**src/rtl/jace_ps2_keyboard.sv**
```systemverilog
// PS/2 set-2 keyboard front end for the Jupiter Ace.
// Receives scan-code frames, tracks make/break/extended prefixes and keeps
// the 8x5 key matrix that the Ace reads back on an I/O read of port FE.
//
// Receiver FSM
//   state     | meaning
//   RX_IDLE   | waiting for a start bit (sampled 0)
//   RX_DATA   | shifting in 8 data bits, LSB first
//   RX_PARITY | sampling the odd-parity bit
//   RX_STOP   | sampling the stop bit, then strobe code or error
//
// Decoder FSM
//   state     | meaning
//   DEC_NORM  | no prefix pending
//   DEC_BRK   | F0 seen, next key byte is a release
//   DEC_EXT   | E0 seen, next key byte is an extended make
//   DEC_EXTBRK| E0 F0 seen, next key byte is an extended release
module jace_ps2_keyboard #(
    parameter int TIMEOUT_CYCLES = 25000,
    parameter int FILTER_LEN     = 4
) (
    input  logic       clk,
    input  logic       rst_n,
    input  logic       ps2_clk,
    input  logic       ps2_data,
    input  logic [7:0] row_sel_n,
    output logic [4:0] kbdcols,
    output logic [7:0] code,
    output logic       code_valid,
    output logic       frame_err
);

    localparam int FW = $clog2(FILTER_LEN + 1);
    localparam int TW = $clog2(TIMEOUT_CYCLES + 1);

    typedef enum logic [1:0] {
        RX_IDLE,
        RX_DATA,
        RX_PARITY,
        RX_STOP
    } rx_state_t;

    typedef enum logic [1:0] {
        DEC_NORM,
        DEC_BRK,
        DEC_EXT,
        DEC_EXTBRK
    } dec_state_t;

    logic          clk_s1;
    logic          clk_s2;
    logic          dat_s1;
    logic          dat_s2;
    logic          clk_filt;
    logic [FW-1:0] filt_cnt;
    logic          ps2_fall;

    rx_state_t     rx_state;
    logic [2:0]    bit_cnt;
    logic [7:0]    shreg;
    logic          par_ok;
    logic [TW-1:0] to_cnt;

    dec_state_t    dec_state;
    logic [39:0]   matrix;
    logic          key_ext;
    logic [6:0]    key_map;

    // Scan code to matrix index (row*5 + col); bit 6 flags a mapped key.
    function automatic logic [6:0] map_key(input logic ext, input logic [7:0] sc);
        logic [6:0] m;
        m = 7'd0;
        if (ext) begin
            if (sc == 8'h14) m = {1'b1, 6'd1};
        end else begin
            case (sc)
                8'h12, 8'h59: m = {1'b1, 6'd0};   // SHIFT
                8'h14:        m = {1'b1, 6'd1};   // SYMSHIFT
                8'h1A:        m = {1'b1, 6'd2};   // Z
                8'h22:        m = {1'b1, 6'd3};   // X
                8'h21:        m = {1'b1, 6'd4};   // C
                8'h1C:        m = {1'b1, 6'd5};   // A
                8'h1B:        m = {1'b1, 6'd6};   // S
                8'h23:        m = {1'b1, 6'd7};   // D
                8'h2B:        m = {1'b1, 6'd8};   // F
                8'h34:        m = {1'b1, 6'd9};   // G
                8'h15:        m = {1'b1, 6'd10};  // Q
                8'h1D:        m = {1'b1, 6'd11};  // W
                8'h24:        m = {1'b1, 6'd12};  // E
                8'h2D:        m = {1'b1, 6'd13};  // R
                8'h2C:        m = {1'b1, 6'd14};  // T
                8'h16:        m = {1'b1, 6'd15};  // 1
                8'h1E:        m = {1'b1, 6'd16};  // 2
                8'h26:        m = {1'b1, 6'd17};  // 3
                8'h25:        m = {1'b1, 6'd18};  // 4
                8'h2E:        m = {1'b1, 6'd19};  // 5
                8'h45:        m = {1'b1, 6'd20};  // 0
                8'h46:        m = {1'b1, 6'd21};  // 9
                8'h3E:        m = {1'b1, 6'd22};  // 8
                8'h3D:        m = {1'b1, 6'd23};  // 7
                8'h36:        m = {1'b1, 6'd24};  // 6
                8'h4D:        m = {1'b1, 6'd25};  // P
                8'h44:        m = {1'b1, 6'd26};  // O
                8'h43:        m = {1'b1, 6'd27};  // I
                8'h3C:        m = {1'b1, 6'd28};  // U
                8'h35:        m = {1'b1, 6'd29};  // Y
                8'h5A:        m = {1'b1, 6'd30};  // ENTER
                8'h4B:        m = {1'b1, 6'd31};  // L
                8'h42:        m = {1'b1, 6'd32};  // K
                8'h3B:        m = {1'b1, 6'd33};  // J
                8'h33:        m = {1'b1, 6'd34};  // H
                8'h29:        m = {1'b1, 6'd35};  // SPACE
                8'h3A:        m = {1'b1, 6'd36};  // M
                8'h31:        m = {1'b1, 6'd37};  // N
                8'h32:        m = {1'b1, 6'd38};  // B
                8'h2A:        m = {1'b1, 6'd39};  // V
                default:      m = 7'd0;
            endcase
        end
        return m;
    endfunction

    // Two-flop synchronisers on both pins, then a glitch filter on the clock.
    always_ff @(posedge clk or negedge rst_n) begin
        if (!rst_n) begin
            clk_s1   <= 1'b1;
            clk_s2   <= 1'b1;
            dat_s1   <= 1'b1;
            dat_s2   <= 1'b1;
            clk_filt <= 1'b1;
            filt_cnt <= '0;
        end else begin
            clk_s1 <= ps2_clk;
            clk_s2 <= clk_s1;
            dat_s1 <= ps2_data;
            dat_s2 <= dat_s1;
            if (clk_s2 == clk_filt) begin
                filt_cnt <= '0;
            end else if (filt_cnt == FW'(FILTER_LEN - 1)) begin
                clk_filt <= clk_s2;
                filt_cnt <= '0;
            end else begin
                filt_cnt <= filt_cnt + FW'(1);
            end
        end
    end

    // The filtered clock is about to drop: this is the data sampling point.
    assign ps2_fall = clk_filt && !clk_s2 && (filt_cnt == FW'(FILTER_LEN - 1));

    // Frame receiver with an idle timeout that abandons partial frames.
    always_ff @(posedge clk or negedge rst_n) begin
        if (!rst_n) begin
            rx_state   <= RX_IDLE;
            bit_cnt    <= 3'd0;
            shreg      <= 8'h00;
            par_ok     <= 1'b0;
            to_cnt     <= '0;
            code       <= 8'h00;
            code_valid <= 1'b0;
            frame_err  <= 1'b0;
        end else begin
            code_valid <= 1'b0;
            frame_err  <= 1'b0;
            if (ps2_fall) begin
                to_cnt <= '0;
                case (rx_state)
                    RX_IDLE: begin
                        if (!dat_s2) begin
                            rx_state <= RX_DATA;
                            bit_cnt  <= 3'd0;
                        end
                    end
                    RX_DATA: begin
                        shreg   <= {dat_s2, shreg[7:1]};
                        bit_cnt <= bit_cnt + 3'd1;
                        if (bit_cnt == 3'd7) rx_state <= RX_PARITY;
                    end
                    RX_PARITY: begin
                        par_ok   <= (^shreg) ^ dat_s2;
                        rx_state <= RX_STOP;
                    end
                    RX_STOP: begin
                        if (dat_s2 && par_ok) begin
                            code       <= shreg;
                            code_valid <= 1'b1;
                        end else begin
                            frame_err  <= 1'b1;
                        end
                        rx_state <= RX_IDLE;
                    end
                    default: rx_state <= RX_IDLE;
                endcase
            end else if (rx_state == RX_IDLE) begin
                to_cnt <= '0;
            end else if (to_cnt == TW'(TIMEOUT_CYCLES - 1)) begin
                to_cnt    <= '0;
                rx_state  <= RX_IDLE;
                frame_err <= 1'b1;
            end else begin
                to_cnt <= to_cnt + TW'(1);
            end
        end
    end

    // Lookup uses the prefix state so E0-prefixed bytes only hit right ctrl.
    always_comb begin
        key_ext = (dec_state == DEC_EXT) || (dec_state == DEC_EXTBRK);
        key_map = map_key(key_ext, code);
    end

    // Prefix decoder and key matrix; repeats and stray releases are idempotent.
    always_ff @(posedge clk or negedge rst_n) begin
        if (!rst_n) begin
            dec_state <= DEC_NORM;
            matrix    <= 40'd0;
        end else if (frame_err) begin
            dec_state <= DEC_NORM;
        end else if (code_valid) begin
            case (dec_state)
                DEC_NORM: begin
                    if (code == 8'hF0) begin
                        dec_state <= DEC_BRK;
                    end else if (code == 8'hE0) begin
                        dec_state <= DEC_EXT;
                    end else begin
                        if (key_map[6]) matrix[key_map[5:0]] <= 1'b1;
                        dec_state <= DEC_NORM;
                    end
                end
                DEC_EXT: begin
                    if (code == 8'hF0) begin
                        dec_state <= DEC_EXTBRK;
                    end else begin
                        if (key_map[6]) matrix[key_map[5:0]] <= 1'b1;
                        dec_state <= DEC_NORM;
                    end
                end
                DEC_BRK, DEC_EXTBRK: begin
                    if (key_map[6]) matrix[key_map[5:0]] <= 1'b0;
                    dec_state <= DEC_NORM;
                end
                default: dec_state <= DEC_NORM;
            endcase
        end
    end

    // Column read-back: any selected row with the key down pulls its column low.
    always_comb begin
        kbdcols = 5'b11111;
        for (int c = 0; c < 5; c++) begin
            for (int r = 0; r < 8; r++) begin
                if (matrix[r*5 + c] && !row_sel_n[r]) kbdcols[c] = 1'b0;
            end
        end
    end

endmodule

```
**config.mk**
```make
export PLATFORM = asap7
export DESIGN_NAME = jace_ps2_keyboard
export DESIGN_NICKNAME = d
export VERILOG_FILES = /design/src/rtl/jace_ps2_keyboard.sv
export SDC_FILE = /design/constraint.sdc
export NUM_CORES = 1
export LEC_CHECK = 0
export BUFFER_PORTS_ARGS = -buffer_cell BUFx2_ASAP7_75t_R
export CAP_MARGIN = 10
export CORE_ASPECT_RATIO = 1.25
export CORE_MARGIN = 1
export CORE_UTILIZATION = 60
export CORNER = WC
export DETAILED_ROUTE_END_ITERATION = 8
export PLACE_DENSITY = 0.83
export REMOVE_ABC_BUFFERS = 1
export SLEW_MARGIN = 20
export SYNTH_ARGS = -nofsm -noshare
export SYNTH_HDL_FRONTEND = slang
export SYNTH_SLANG_ARGS = --single-unit
export TNS_END_PERCENT = 5
```
**constraint.sdc**
```tcl
# times in ps, capacitances in fF
create_clock -name clk -period 1370 [get_ports clk]
set_input_delay 274 -clock clk [delete_from_list [all_inputs] [get_ports clk]]
set_output_delay 274 -clock clk [all_outputs]
set_load 0.5 [all_outputs]
```
# Word level (Yosys, flattened, before mapping)
# Memory sizes are Yosys's and may differ from the RTL's.
# Cells that the tools add are included.
[word_totals] output_inout_bits=15 memories=1 reg_bits=89 inputBits=12 mem_bits_ro=896
[classes] n_lt_le_gt_ge=2 n_mux=78 add_sub_neg=3 n_reduce_logical=68 n_bitwise=6 n_eq_ne=20
[mem_list] name="(no name shown)" depth=128 word_bits=7 read_ports=1 rd_ports_with_merged_regs=0 wr=0 line_no="76" text="case (sc)"
[op_table] op="40-bit two-way mux" count=5
[op_table] op="40-bit case mux with 3 select lines" count=1
[op_table] op="1-bit two-way mux" count=49
[op_table] op="15-bit two-way mux" count=3
[op_table] op="1-bit logical AND" count=44
[op_table] op="40-bit AND" count=1
[op_table] op="40-bit inverter" count=1
[op_table] op="40-bit OR" count=1
[op_table] op="7-bit two-way mux" count=3
[op_table] op="2-bit two-way mux" count=10
[op_table] op="8-bit == test, second input constant" count=2
[op_table] op="15-bit by 1-bit adder with 15-bit output, second input constant" count=1
[op_table] op="15-bit == test, second input constant" count=1
[op_table] op="2-bit inequality test, second input constant" count=6
[op_table] op="1-bit zero test" count=9
[op_table] op="3-bit two-way mux" count=3
[op_table] op="2-bit == test, second input constant" count=4
[op_table] op="8-bit by 5-bit == test with 1-bit output, second input constant" count=1
[op_table] op="2-bit case mux with 4 select lines" count=1
[op_table] op="8-bit XOR reduction" count=1
[op_table] op="6-bit by 7-bit < comparator with 1-bit output, second input constant" count=1
[op_table] op="3-bit by 1-bit adder with 3-bit output, second input constant" count=2
[op_table] op="1-bit demux with 6-bit select" count=1
[op_table] op="6-bit by 1-bit greater-or-equal comparator with 1-bit output, second input constant" count=1
[op_table] op="17 further kinds" count=25

# Longest topological paths before layout
# Gate-level depths: netlist of the first run.
[logic_depth] ltp_word=12 depth_mapped=11 ltp_nobuf=8

# Worst setup path before layout of the first run
# OpenSTA, ideal clock, no wires.
[synth_path] path_kind="in2out" startpoint="input port row_sel_n[2]" endpoint="output port kbdcols[0]" path_slack_ps=751.9 cell_stages=2 n_path_buf=0 arrival_time_ps=344.1 path_cell_list="OA22x2 -> AND4x1"
[synth_between] elab_chain_len=8
[synth_lines] element="from (decl)" line_no="26" text="input logic [7:0] row_sel_n,"
[synth_lines] element="1-bit zero test" line_no="253" text="if (matrix[r*5 + c] && !row_sel_n[r]) kbdcols[c] = 1'b0;"
[synth_lines] element="1-bit logical AND" line_no="253"
[synth_lines] element="1-bit two-way mux (6 in a row)" line_no="253"
[synth_lines] element="to (decl)" line_no="27" text="output logic [4:0] kbdcols,"
# Every way passes these cells.

# Worst setup path in the final report of the first run
[layout_path] startpoint="register code[0]" endpoint="register matrix[26]"
[layout_between] elab_chain_len=12
[layout_lines] element="from (decl)" line_no="28" text="output logic [7:0] code,"
[layout_lines] element="from (signal assigned)" line_no="185" text="code <= shreg;"
[layout_lines] element="memory 128 x 7 bit or 8-bit by 5-bit == test with 1-bit output (tied branches)"
[layout_lines] element="7-bit two-way mux (on tied branches)" line_no="76, 74"
[layout_lines] element="7-bit two-way mux" line_no="73" text="if (ext) begin"
[layout_lines] element="6-bit by 7-bit < comparator with 1-bit output (not written as such) or 6-bit by 1-bit greater-or-equal comparator with 1-bit output (tied branches)" line_no="227, 235, 240"
[layout_lines] element="1-bit logical AND (not written as such)" line_no="227, 235, 240"
[layout_lines] element="1-bit two-way mux (not written as such)" line_no="227, 235, 240"
[layout_lines] element="1-bit demux with 6-bit select" line_no="227, 235, 240"
[layout_lines] element="40-bit OR (no line)"
[layout_lines] element="40-bit two-way mux" line_no="227, 235"
[layout_lines] element="40-bit two-way mux" line_no="224" text="end else if (code == 8'hE0) begin"
[layout_lines] element="40-bit two-way mux" line_no="222" text="if (code == 8'hF0) begin"
[layout_lines] element="40-bit case mux with 3 select lines" line_no="220" text="case (dec_state)"
[layout_lines] element="to (signal, indexed assignment)" line_no="227" text="if (key_map[6]) matrix[key_map[5:0]] <= 1'b1;"
[layout_lines] element="to (signal, indexed assignment)" line_no="235" text="if (key_map[6]) matrix[key_map[5:0]] <= 1'b1;"
[layout_lines] element="to (signal, indexed assignment)" line_no="240" text="if (key_map[6]) matrix[key_map[5:0]] <= 1'b0;"
[layout_lines] element="to (decl)" line_no="65" text="logic [39:0] matrix;"
# Parallel ways exist; a longest one is shown, timed or not. The select of a mux whose other input is x is not followed.
# A chain may end at the register's enable or synchronous reset.

==> results by group, run 1 <==
Run status
  • Status: completed

Min path
  • Hold Path Stages: 1
  • Hold Path Sink: clk_s2$_DFF_PN1_
  • Hold_sp: clk_s1$_DFF_PN1_
  • Min-delay worst type: flip-flop to flip-flop

Yosys
  • Post-Synthesis Cells: 580
  • Ranking of synthesized cells by area: DFFASRHQNx1 41%, OR3x1 6.3%, AND2x2 4.9%
  • Syn_area_per_cell: between 0.1 and 0.15 um^2
  • Sequential area share after synthesis: 0.4121
  • Area leader, netlist: DFFASRHQNx1
  • Post-Synthesis Cell Area: approximately 82 um^2
  • Ys flop type: DFFASRHQNx1
  • Synth Register Bits: 89
  • Async SR Flop Fraction: 1.000
  • Warnings from Yosys: 1
  • Distinct cells, synth: 33
  • Post-synth top area share: 0.4121

Pwr
  • Static Leakage: 1.031 uW
  • Maximum vdd drop: roughly 0.00066 V
  • Power per Cell Area: 1117 mW/mm^2

Cells and area
  • Area Overhead vs Synth: 9.973%
  • # fillers: 694
  • Antenna diodes: 0
  • Post-route insts no fill: 776
  • Fin nets: 687
  • Share of cells above drive strength 1: 0.2647
  • Final instance area: 90.03 um^2
  • Multi-input gate area: 44.44 um^2
  • Register Area: 33.74 um^2

Clock network
  • Deepest clock path buffer count: 2
  • Cts bufs inserted: 9
  • Hold bufs inserted after CTS: 0
  • Max H-tree Level: 3
  • CTS Sinks: 89
  • Root Driver: BUFx4
  • Clk Latency, worst-skew pair: ~95 ps
  • CTS tree: done
  • Setup bufs post-CTS: 0
  • Clock-pin slew on the worst setup and hold paths: 42 ps
  • Post-cts sizing count: 0

STA
  • Slew Viols, Final: 0
  • Skew final: 6.946 ps
  • RSZ-0062 raised after global routing: no
  • Endpoints failing hold: 0
  • Worst-Margin Slew: 250.1 ps
  • Setup Viol. Count Final: 0
  • Total Negative Setup Slacks: 0 ps
  • Relative max-transition margin: 0.2184
  • Period utilisation layout: 0.5742
  • Fmax: 1271 MHz
  • Final min period: 786.6 ps

Setup path
  • Data arrival time of the worst path: 854 ps
  • Reg2Reg Setup Slack: 583 ps
  • WP data required: 1438 ps
  • Worst r2r src: code[0]$_DFFE_PN0P_
  • Reg2reg end: matrix[26]$_DFFE_PN0P_
  • R2R cell count: 8
  • Crit path launch type: flip-flop
  • Crit. End Element: flip-flop
  • Critical path type: flip-flop to flip-flop
  • CP Max Fanout: 20

Global routing
  • Overflow after GRT: 0
  • GRT Total Usage: 0.1016
  • Largest net degree at the start of global routing: 59
  • Vias in the first global route: 5233
  • First-pass GRT wire length: 2499 um

Die
  • Initial Util: 0.6093
  • Die height: ~15 um
  • Die ar.: 187.4 um^2
  • I/O Pins: 27
  • Placeable Area: about 130 um^2
  • Die width: 12.45 um
  • FP Rows: 48

Routing
  • Drt initial violations: 140
  • DRT Pass-1 Iters: 3
  • Via count: 5858
  • Via density: 7.549
  • DRT Wirelength: 1550 um
  • Routed Antenna Nets: 0
  • Drt drc: 0
  • Avg WL per Cell: 1.997 um

Placement
  • Port Buffers: 26
  • GP Congestion: approximately 0.57
  • Dpl cells: 760
  • Final HPWL DP: 1128 um
  • Area post-placement: 88.19 um^2

Flow run
  • Max-cap violation count: 0
[synth_stat cells (22+ instances only)]
cell type and n:
AND3x1 44, DFFASRHQNx1 89, AO21x1 30, OR3x1 59
AOI21x1 29, AND4x1 22, OA22x2 22, AND2x2 46
OAI21x1 33, NAND2x1 37, BUFx2 30
[cells by family (layout without fill, tap and decap cells)]
kind of cell / after synthesis / count (layout) / share of synthesized area
other: 1 / 89 / 0.0005343
XOR/XNOR: 14 / 14 / 0.02743
buffers and inverters: 58 / 70 / 0.04452
AO/OA/AOI/OAI: 155 / 155 / 0.2199
AND/OR/NAND/NOR: 263 / 263 / 0.2955
flip-flops: 89 / 89 / 0.4121
[worst max-delay path by stage]
stage                         from                     end  slack (ps)  cells past startpoint
2_1_floorplan  code[0]$_DFFE_PN0P_  matrix[19]$_DFFE_PN0P_         681                      8
3_3_place_gp   code[0]$_DFFE_PN0P_  matrix[22]$_DFFE_PN0P_         626                      8
3_5_place_dp   code[0]$_DFFE_PN0P_  matrix[26]$_DFFE_PN0P_         608                      8
4_1_cts        code[0]$_DFFE_PN0P_                 code[0]         598                      2
5_1_grt        code[0]$_DFFE_PN0P_  matrix[26]$_DFFE_PN0P_         557                      8
6_report       code[0]$_DFFE_PN0P_  matrix[26]$_DFFE_PN0P_         583                      8
[per-layer routing]
metal	wire, um	vias up	share of wire	global-route usage
M1	-	2185	-	-
M2	489	3283	0.32	0.2220
M3	887	361	0.57	0.2285
M4	154	29	0.099	0.02063
M5	18	0	0.012	0.01939
M6	0	0	0	0
M7	0	-	0	0
[registers in the layout (all words and copies together) (netlist names)]
name        cells
code            8
rx_state        2
clk_filt        1
clk_s2          1
frame_err       1
to_cnt         15
dat_s2          1
dat_s1          1
bit_cnt         3
dec_state       2
matrix         40
par_ok          1
filt_cnt        3
code_valid      1
clk_s1          1
shreg           8
[placed cells by master, fill, tap and decap left out]
cell / n
OAI22x1: 3
INVx1: 21
OA211x2: 5
OAI21x1: 33
BUFx2: 30
NOR2x1: 12
AO22x1: 1
INVx3: 3
XNOR2x2: 8
CKINVDCx5p33: 1
NAND2x1: 37
XOR2x2: 6
NAND3x1: 7
OR3x1: 59
AO21x1: 30
INVx4: 1
AND2x2: 46
INVx6: 1
BUFx4: 10
DFFASRHQNx1: 89
OA22x2: 22
BUFx8: 1
INVx2: 2
OA33x2: 2
OR2x2: 21
AOI21x1: 29
AO32x1: 2
TIEHIx1: 89
AND3x1: 44
AND4x1: 22
OA21x2: 20
AND2x4: 1
AOI221x1: 1
OR5x1: 3
AO221x1: 7
AND5x1: 3
OR4x1: 8
[worst max-delay path, stage by stage, from the launching register on]
cell	delay [ps]
DFFASRHQNx1	196
INVx1	152
NAND2x1	87
AND3x1	53
OR4x1	32
AO21x1	35
AO21x1	113
OR3x1	57
AND2x2	29
[final cells by class]
cell class	instances	share of cell area
Tie cell	89	0.04324
Timing Repair Buffer	30	0.02462
Sequential cell	89	0.3747
Multi-Input combinational cell	432	0.4936
Inverter	24	0.01231
Tap cell	96	0.03109
Clock inverter	5	0.007449
Clock buffer	11	0.01296
[per-stage QoR]
step	util	worst slack (ps)	power (uW)	hold slack, ps
after floorplan	-	680.8	62.97	67.23
after global placement	0.6564	625.6	66.31	67.42
after detailed placement	0.6564	608.4	66.93	68.44
after CTS	0.6700	597.8	100.9	67.56
after global routing	0.6700	556.9	103.9	68.44
final	0.6700	583.4	100.5	67.11
[power breakdown]
group,internal (uW),switching [uW],total [uW],leakage [uW]
combinational,10.3,9.56,20.7,0.839
sequential,40.1,4.92,45.2,0.165
clock,13.4,21.2,34.6,0.0266
(Power assumes the default switching activity.)
==> run 2: changes to the inputs <==
--- a/config.mk
+++ b/config.mk
@@ -9,10 +9,10 @@
 export CAP_MARGIN = 10
 export CORE_ASPECT_RATIO = 1.25
 export CORE_MARGIN = 1
-export CORE_UTILIZATION = 60
+export CORE_UTILIZATION = 56
 export CORNER = WC
 export DETAILED_ROUTE_END_ITERATION = 8
-export PLACE_DENSITY = 0.83
+export PLACE_DENSITY = 0.81
 export REMOVE_ABC_BUFFERS = 1
 export SLEW_MARGIN = 20
 export SYNTH_ARGS = -nofsm -noshare
==> constraint.sdc (replaced) <==
# times in ps, capacitances in fF
create_clock -name clk -period 720 [get_ports clk]
set_input_delay 144 -clock clk [delete_from_list [all_inputs] [get_ports clk]]
set_output_delay 144 -clock clk [all_outputs]
set_load 0.5 [all_outputs]
==> run 2 against run 1 <==
Net effect:
- global-route usage fell by 0.43 points
- clock skew rose by 1.3 ps
- final cell count rose by 1.0%
- clock power rose by 100%
- count of clock-buffer cells in the layout rose by 1
- non-clock buffer count rose by 6
- register-to-register slack got worse by 510 ps
- first-iteration DRC count fell by 22%
==> results by group, run 2 (synthesis results as in run 1) <==
STA
  • Endpoints failing hold: 0
  • RSZ-0062 raised after global routing: no
  • Period utilisation layout: 0.8919
  • Relative max-transition margin: 0.3190
  • Worst-Margin Slew: 217.9 ps
  • Setup WS post-layout: 77.80 ps
  • Setup Viol. Count Final: 0
  • Final min period: 642.2 ps
  • Total Negative Setup Slacks: 0 ps
  • Skew final: approximately 8.3 ps
  • Slew Viols, Final: 0
  • Fmax: 1557 MHz

Die
  • FP Rows: just under 50
  • Initial Util: 0.5758
  • Die width: about 13 um
  • Die height: approximately 16 um
  • I/O Pins: 27
  • Die ar.: around 200 um^2
  • Placeable Area: roughly 140 um^2

Routing
  • DRT Pass-1 Iters: 4
  • Via density: 7.554
  • DRT Wirelength: 1575 um
  • WL M4: 138 um
  • Avg WL per Cell: between 2 and 2.5 um
  • DRT M2 WL: 512 um
  • Via count: 5922
  • Routed Antenna Nets: 0
  • Drt initial violations: 109
  • Routed wl M3: 900 um
  • Drt drc: 0

Setup path
  • Most frequent CP cell: OR3x1
  • CP Max Fanout: 5
  • CP max stage delay: 120 ps
  • CP max-delay cell: DFFASRHQNx1
  • Worst path cell trace: OR3x1 -> OR2x2 -> OR3x1 -> OR3x1 -> OR5x1 -> OR3x1 -> XOR2x2 -> AND2x4
  • Crit path launch type: flip-flop
  • WP data required: 790 ps
  • Crit. End Element: flip-flop
  • Critical path type: flip-flop to flip-flop
  • Data arrival time of the worst path: 712 ps

Global routing
  • First-pass GRT wire length: around 2600 um
  • Largest net degree at the start of global routing: 46
  • Overflow after GRT: 0
  • Vias in the first global route: 5302
  • GRT Total Usage: 0.09735

Cells and area
  • Max FFs per register: 40
  • Area Overhead vs Synth: 10.83%
  • Share of cells above drive strength 1: 0.2711
  • Most frequent cells in the layout: 89 x DFFASRHQNx1, 89 x TIEHIx1, 59 x OR3x1
  • Fin nets: between 600 and 700
  • # fillers: 717
  • Largest regs: matrix x40, to_cnt x15
  • Biggest register: matrix
  • Antenna diodes: 0

Clock network
  • Root Driver: BUFx4
  • Clk Latency, worst-skew pair: between 90 and 100 ps
  • Post-cts sizing count: 0
  • Clock-pin slew on the worst setup and hold paths: 43 ps
  • CTS tree: done
  • CTS Sinks: 89
  • Max H-tree Level: 3
  • Hold bufs inserted after CTS: 0
  • Setup bufs post-CTS: 0
  • Cts bufs inserted: 9
  • Deepest clock path buffer count: 2

Min path
  • Min-delay worst type: input pin to flip-flop

Run status
  • Status: completed

Pwr
  • Power per Cell Area: 2144 mW/mm^2
  • Static Leakage: roughly 1.0 uW
  • Power Total: 194.6 uW
  • Maximum vdd drop: 0.001043 V

Placement
  • Final HPWL DP: ~1200 um
  • Port Buffers: 26
  • Dpl ws: 84.13 ps
  • GP Congestion: 0.5735

Flow run
  • Max-cap violation count: 0
run 2: critical path: cells and delay by family (launching register included):
kind                      cells  cell delay, ps
xor gates and xnor gates      1              56
DFF                           1             120
and+or+nand+nor               7             441
run 2: path summary, 6_finish.rpt:
check / cells past startpoint / end / startpoint / slack (ps)
max in group asynchronous: 2 / matrix[13]$_DFFE_PN0P_ / rst_n / 475
min in group asynchronous: 1 / matrix[27]$_DFFE_PN0P_ / rst_n / 67
min reg2reg: 1 / dat_s2$_DFF_PN1_ / dat_s1$_DFF_PN1_ / 67
min: 1 / dat_s1$_DFF_PN1_ / ps2_data / 42
max: 8 / to_cnt[14]$_DFF_PN0_ / to_cnt[0]$_DFF_PN0_ / 78
max reg2reg: 8 / to_cnt[14]$_DFF_PN0_ / to_cnt[0]$_DFF_PN0_ / 78
run 2: report_power, final:
part / total (uW) / switching, uW / leakage [uW] / internal, uW
Combinational: 38.9 / 18.4 / 0.851 / 19.7
Clock: 70.0 / 40.2 / 0.0302 / 29.8
Sequential: 85.7 / 9.20 / 0.165 / 76.3
Total: 195 / 67.8 / 1.05 / 126
run 2: area by class of cell:
cell class              instances  area [um^2]  area share
well taps                      98        2.858     0.03150
multi-input cells             432        44.44      0.4898
inverters                      24        1.108     0.01221
clock buffers                  12        1.371     0.01511
tie cells                      89        3.893     0.04291
repair buffers                 36        2.712     0.02989
clock inverters                 4       0.6124    0.006749
flip-flops and latches         89        33.74      0.3718
run 2: layer usage:
metal  up-vias  share of wire  track usage
M2        3320           0.33       0.2103
M5           0          0.015      0.01967
M7           -              0            0
M4          33          0.088      0.01986
M6           0              0            0
M3         372           0.57       0.2192
M1        2197              -            -
run 2: metrics by stage:
stage                     instance area [um^2]  utilization  instances  hold slack, ps
after global placement                   88.75       0.6242        768           67.52
after detailed placement                 88.75       0.6242        768           67.89
after CTS                                90.73       0.6382        784           40.69
after floorplan                          83.18            -        634           67.23
after global routing                     90.73       0.6382        784           34.23
final                                    90.73       0.6382        784           41.67
==> run 3: changes to the inputs <==
--- a/config.mk
+++ b/config.mk
@@ -7,12 +7,14 @@
 export LEC_CHECK = 0
 export BUFFER_PORTS_ARGS = -buffer_cell BUFx2_ASAP7_75t_R
 export CAP_MARGIN = 10
+export CELL_PAD_IN_SITES_DETAIL_PLACEMENT = 1
+export CELL_PAD_IN_SITES_GLOBAL_PLACEMENT = 2
 export CORE_ASPECT_RATIO = 1.25
 export CORE_MARGIN = 1
-export CORE_UTILIZATION = 56
+export CORE_UTILIZATION = 39
 export CORNER = WC
 export DETAILED_ROUTE_END_ITERATION = 8
-export PLACE_DENSITY = 0.81
+export PLACE_DENSITY = 0.77
 export REMOVE_ABC_BUFFERS = 1
 export SLEW_MARGIN = 20
 export SYNTH_ARGS = -nofsm -noshare
==> run 3 against run 2 <==
Net effect:
- maximum frequency is essentially flat
- combinational power is essentially flat
- final area grew 1.2%
- highest routed layer unchanged
- non-clock buffer count grew 1
- sequential cell count is the same
==> results by group, run 3 (synthesis results as in run 1) <==
Global routing
  • Overflow after GRT: 0
  • M2 usage: 0.1817
  • M4 Usage GRT: 0.01554
  • Vias in the first global route: 5699
  • Busiest grt layer: M3
  • First-pass GRT wire length: 2955 um
  • GR Layer Usage M3: 0.1915
  • Largest net degree at the start of global routing: 44
  • GRT Total Usage: 0.08456

STA
  • Relative max-transition margin: 0.2483
  • Skew final: around 8.3 ps
  • Total Negative Setup Slacks: 0 ps
  • Final min period: roughly 640 ps
  • Setup Viol. Count Final: 0
  • Period utilisation layout: 0.8925
  • RSZ-0062 raised after global routing: no
  • Worst-Margin Slew: 240.6 ps
  • Fmax: 1556 MHz
  • Endpoints failing hold: 0
  • Slew Viols, Final: 0

Pwr
  • Logic pwr share: 0.194
  • Switching power total: 71.29 uW
  • Internal: 129.9 uW
  • Switching part of the total power: 0.3525
  • Power per Cell Area: 2203 mW/mm^2
  • Part of the power in registers: 0.425
  • Static Leakage: 1.054 uW
  • Maximum vdd drop: 0.001192 V
  • Clock Power Share: 0.382

Die
  • I/O Pins: 27
  • Placeable Area: 205.6 um^2
  • Initial Util: 0.3982
  • FP Rows: just under 60
  • Die width: 14.96 um
  • Die height: 18.20 um
  • Die ar.: 272.2 um^2

Clock network
  • Clock-pin slew on the worst setup and hold paths: 46 ps
  • Cts bufs inserted: 9
  • Hold bufs inserted after CTS: 0
  • Post-cts sizing count: 0
  • Max H-tree Level: 3
  • CTS Sinks: 89
  • CTS tree: done
  • Deepest clock path buffer count: 2
  • Setup bufs post-CTS: 0
  • Clk Latency, worst-skew pair: slightly below 100 ps
  • Root Driver: BUFx4

Flow run
  • Max-cap violation count: 0

Routing
  • Avg WL per Cell: 2.293 um
  • Routed Antenna Nets: 0
  • DRT Wirelength: 1846 um
  • DRT Pass-1 Iters: 3
  • Drt drc: 0
  • Drt initial violations: 162
  • Via count: between 5k and 6k
  • Via density: around 7.3

Cells and area
  • Fin nets: 694
  • Area Overhead vs Synth: 12.15%
  • Largest regs: matrix x40, to_cnt x15
  • Most frequent cells in the layout: 89 x DFFASRHQNx1, 89 x TIEHIx1, 59 x OR3x1
  • Max FFs per register: 40
  • Biggest register: matrix
  • Share of cells above drive strength 1: 0.2722
  • Final instance area: 91.81 um^2
  • Antenna diodes: 0

Setup path
  • Critical path type: flip-flop to flip-flop
  • Worst path bufs/invs: 0
  • Worst path cell trace: OR3x1 -> OR2x2 -> OR3x1 -> OR3x1 -> OR5x1 -> OR3x1 -> XOR2x2 -> AND2x4
  • Data arrival time of the worst path: 713 ps
  • CP max stage delay: 122 ps
  • CP Max Fanout: 5
  • Crit path launch type: flip-flop
  • CP delay by family, top: simple AND/OR/NAND/NOR gates
  • CP max-delay cell: DFFASRHQNx1
  • Most frequent CP cell: OR3x1
  • WP data required: 791 ps
  • Crit. End Element: flip-flop

Placement
  • Final HPWL DP: between 1000 and 1500 um
  • Area post-placement: 89.46 um^2
  • GP Congestion: 0.5640
  • Port Buffers: 26

Run status
  • Status: completed

Min path
  • Min-delay worst type: input pin to flip-flop
## run 3: cell count changes in the layout (fill, tap and decap cells not counted)
cell and change:
INVx6 -1, CKINVDCx8 +1, BUFx10 +1, BUFx6f +1, INVx3 -1, INVx5 +1
BUFx3 -1
## run 3: worst paths after layout
check | start | end | slack [ps] | depth (start not counted)
setup reg to reg | to_cnt[0]$_DFF_PN0_ | to_cnt[14]$_DFF_PN0_ | 77 | 8
setup / recovery | to_cnt[0]$_DFF_PN0_ | to_cnt[14]$_DFF_PN0_ | 77 | 8
max in group asynchronous | rst_n | code[2]$_DFFE_PN0P_ | 482 | 2
hold reg to reg | dat_s1$_DFF_PN1_ | dat_s2$_DFF_PN1_ | 67 | 1
min in group asynchronous | rst_n | matrix[36]$_DFFE_PN0P_ | 68 | 1
hold / removal | ps2_clk | clk_s1$_DFF_PN1_ | 39 | 1
## run 3: area by class of cell
class	count	area, um^2
repair buffers	37	2.843
clock buffers	12	1.502
inverters	24	1.108
multi-input cells	432	44.44
clock inverters	4	0.8456
tie cells	89	3.893
fillers	1321	113.8
well taps	118	3.441
flip-flops and latches	89	33.74
## run 3: per-layer routing
| layer | wire length (um) | share of wire |
|---|---|---|
| M2 | 698 | 0.38 |
| M3 | 1028 | 0.56 |
| M4 | 90 | 0.049 |
| M5 | 28 | 0.015 |
| M6 | 0 | 0 |
| M7 | 0 | 0 |
## run 3: worst reg2reg max path: stages (launching register included)
cell,delay [ps]
DFFASRHQNx1,122
OR3x1,74
OR2x2,51
OR3x1,61
OR3x1,71
OR5x1,98
OR3x1,58
XOR2x2,54
AND2x4,26
## run 3: power by group through the flow
stage	sequential [uW]	clock, uW	combinational [uW]
2_1_floorplan	86.9	0	32.1
3_3_place_gp	87.9	0	38.5
3_5_place_dp	88.3	0	39.3
4_1_cts	86.0	78.5	39.5
5_1_grt	86.6	82.1	41.6
6_report	85.9	77.2	39.1
## run 3: per-stage QoR
stage                     instances  setup WS [ps]    util  hold slack, ps  total power [uW]
after floorplan                 634          30.79       -           67.23             119.0
after global placement          789          93.19  0.4351           67.79             126.4
after detailed placement        789          86.45  0.4351           68.66             127.6
after CTS                       805          77.52  0.4466           36.10             204.0
after global routing            805          51.11  0.4466           29.95             210.3
final                           805          77.40  0.4466           39.33             202.2
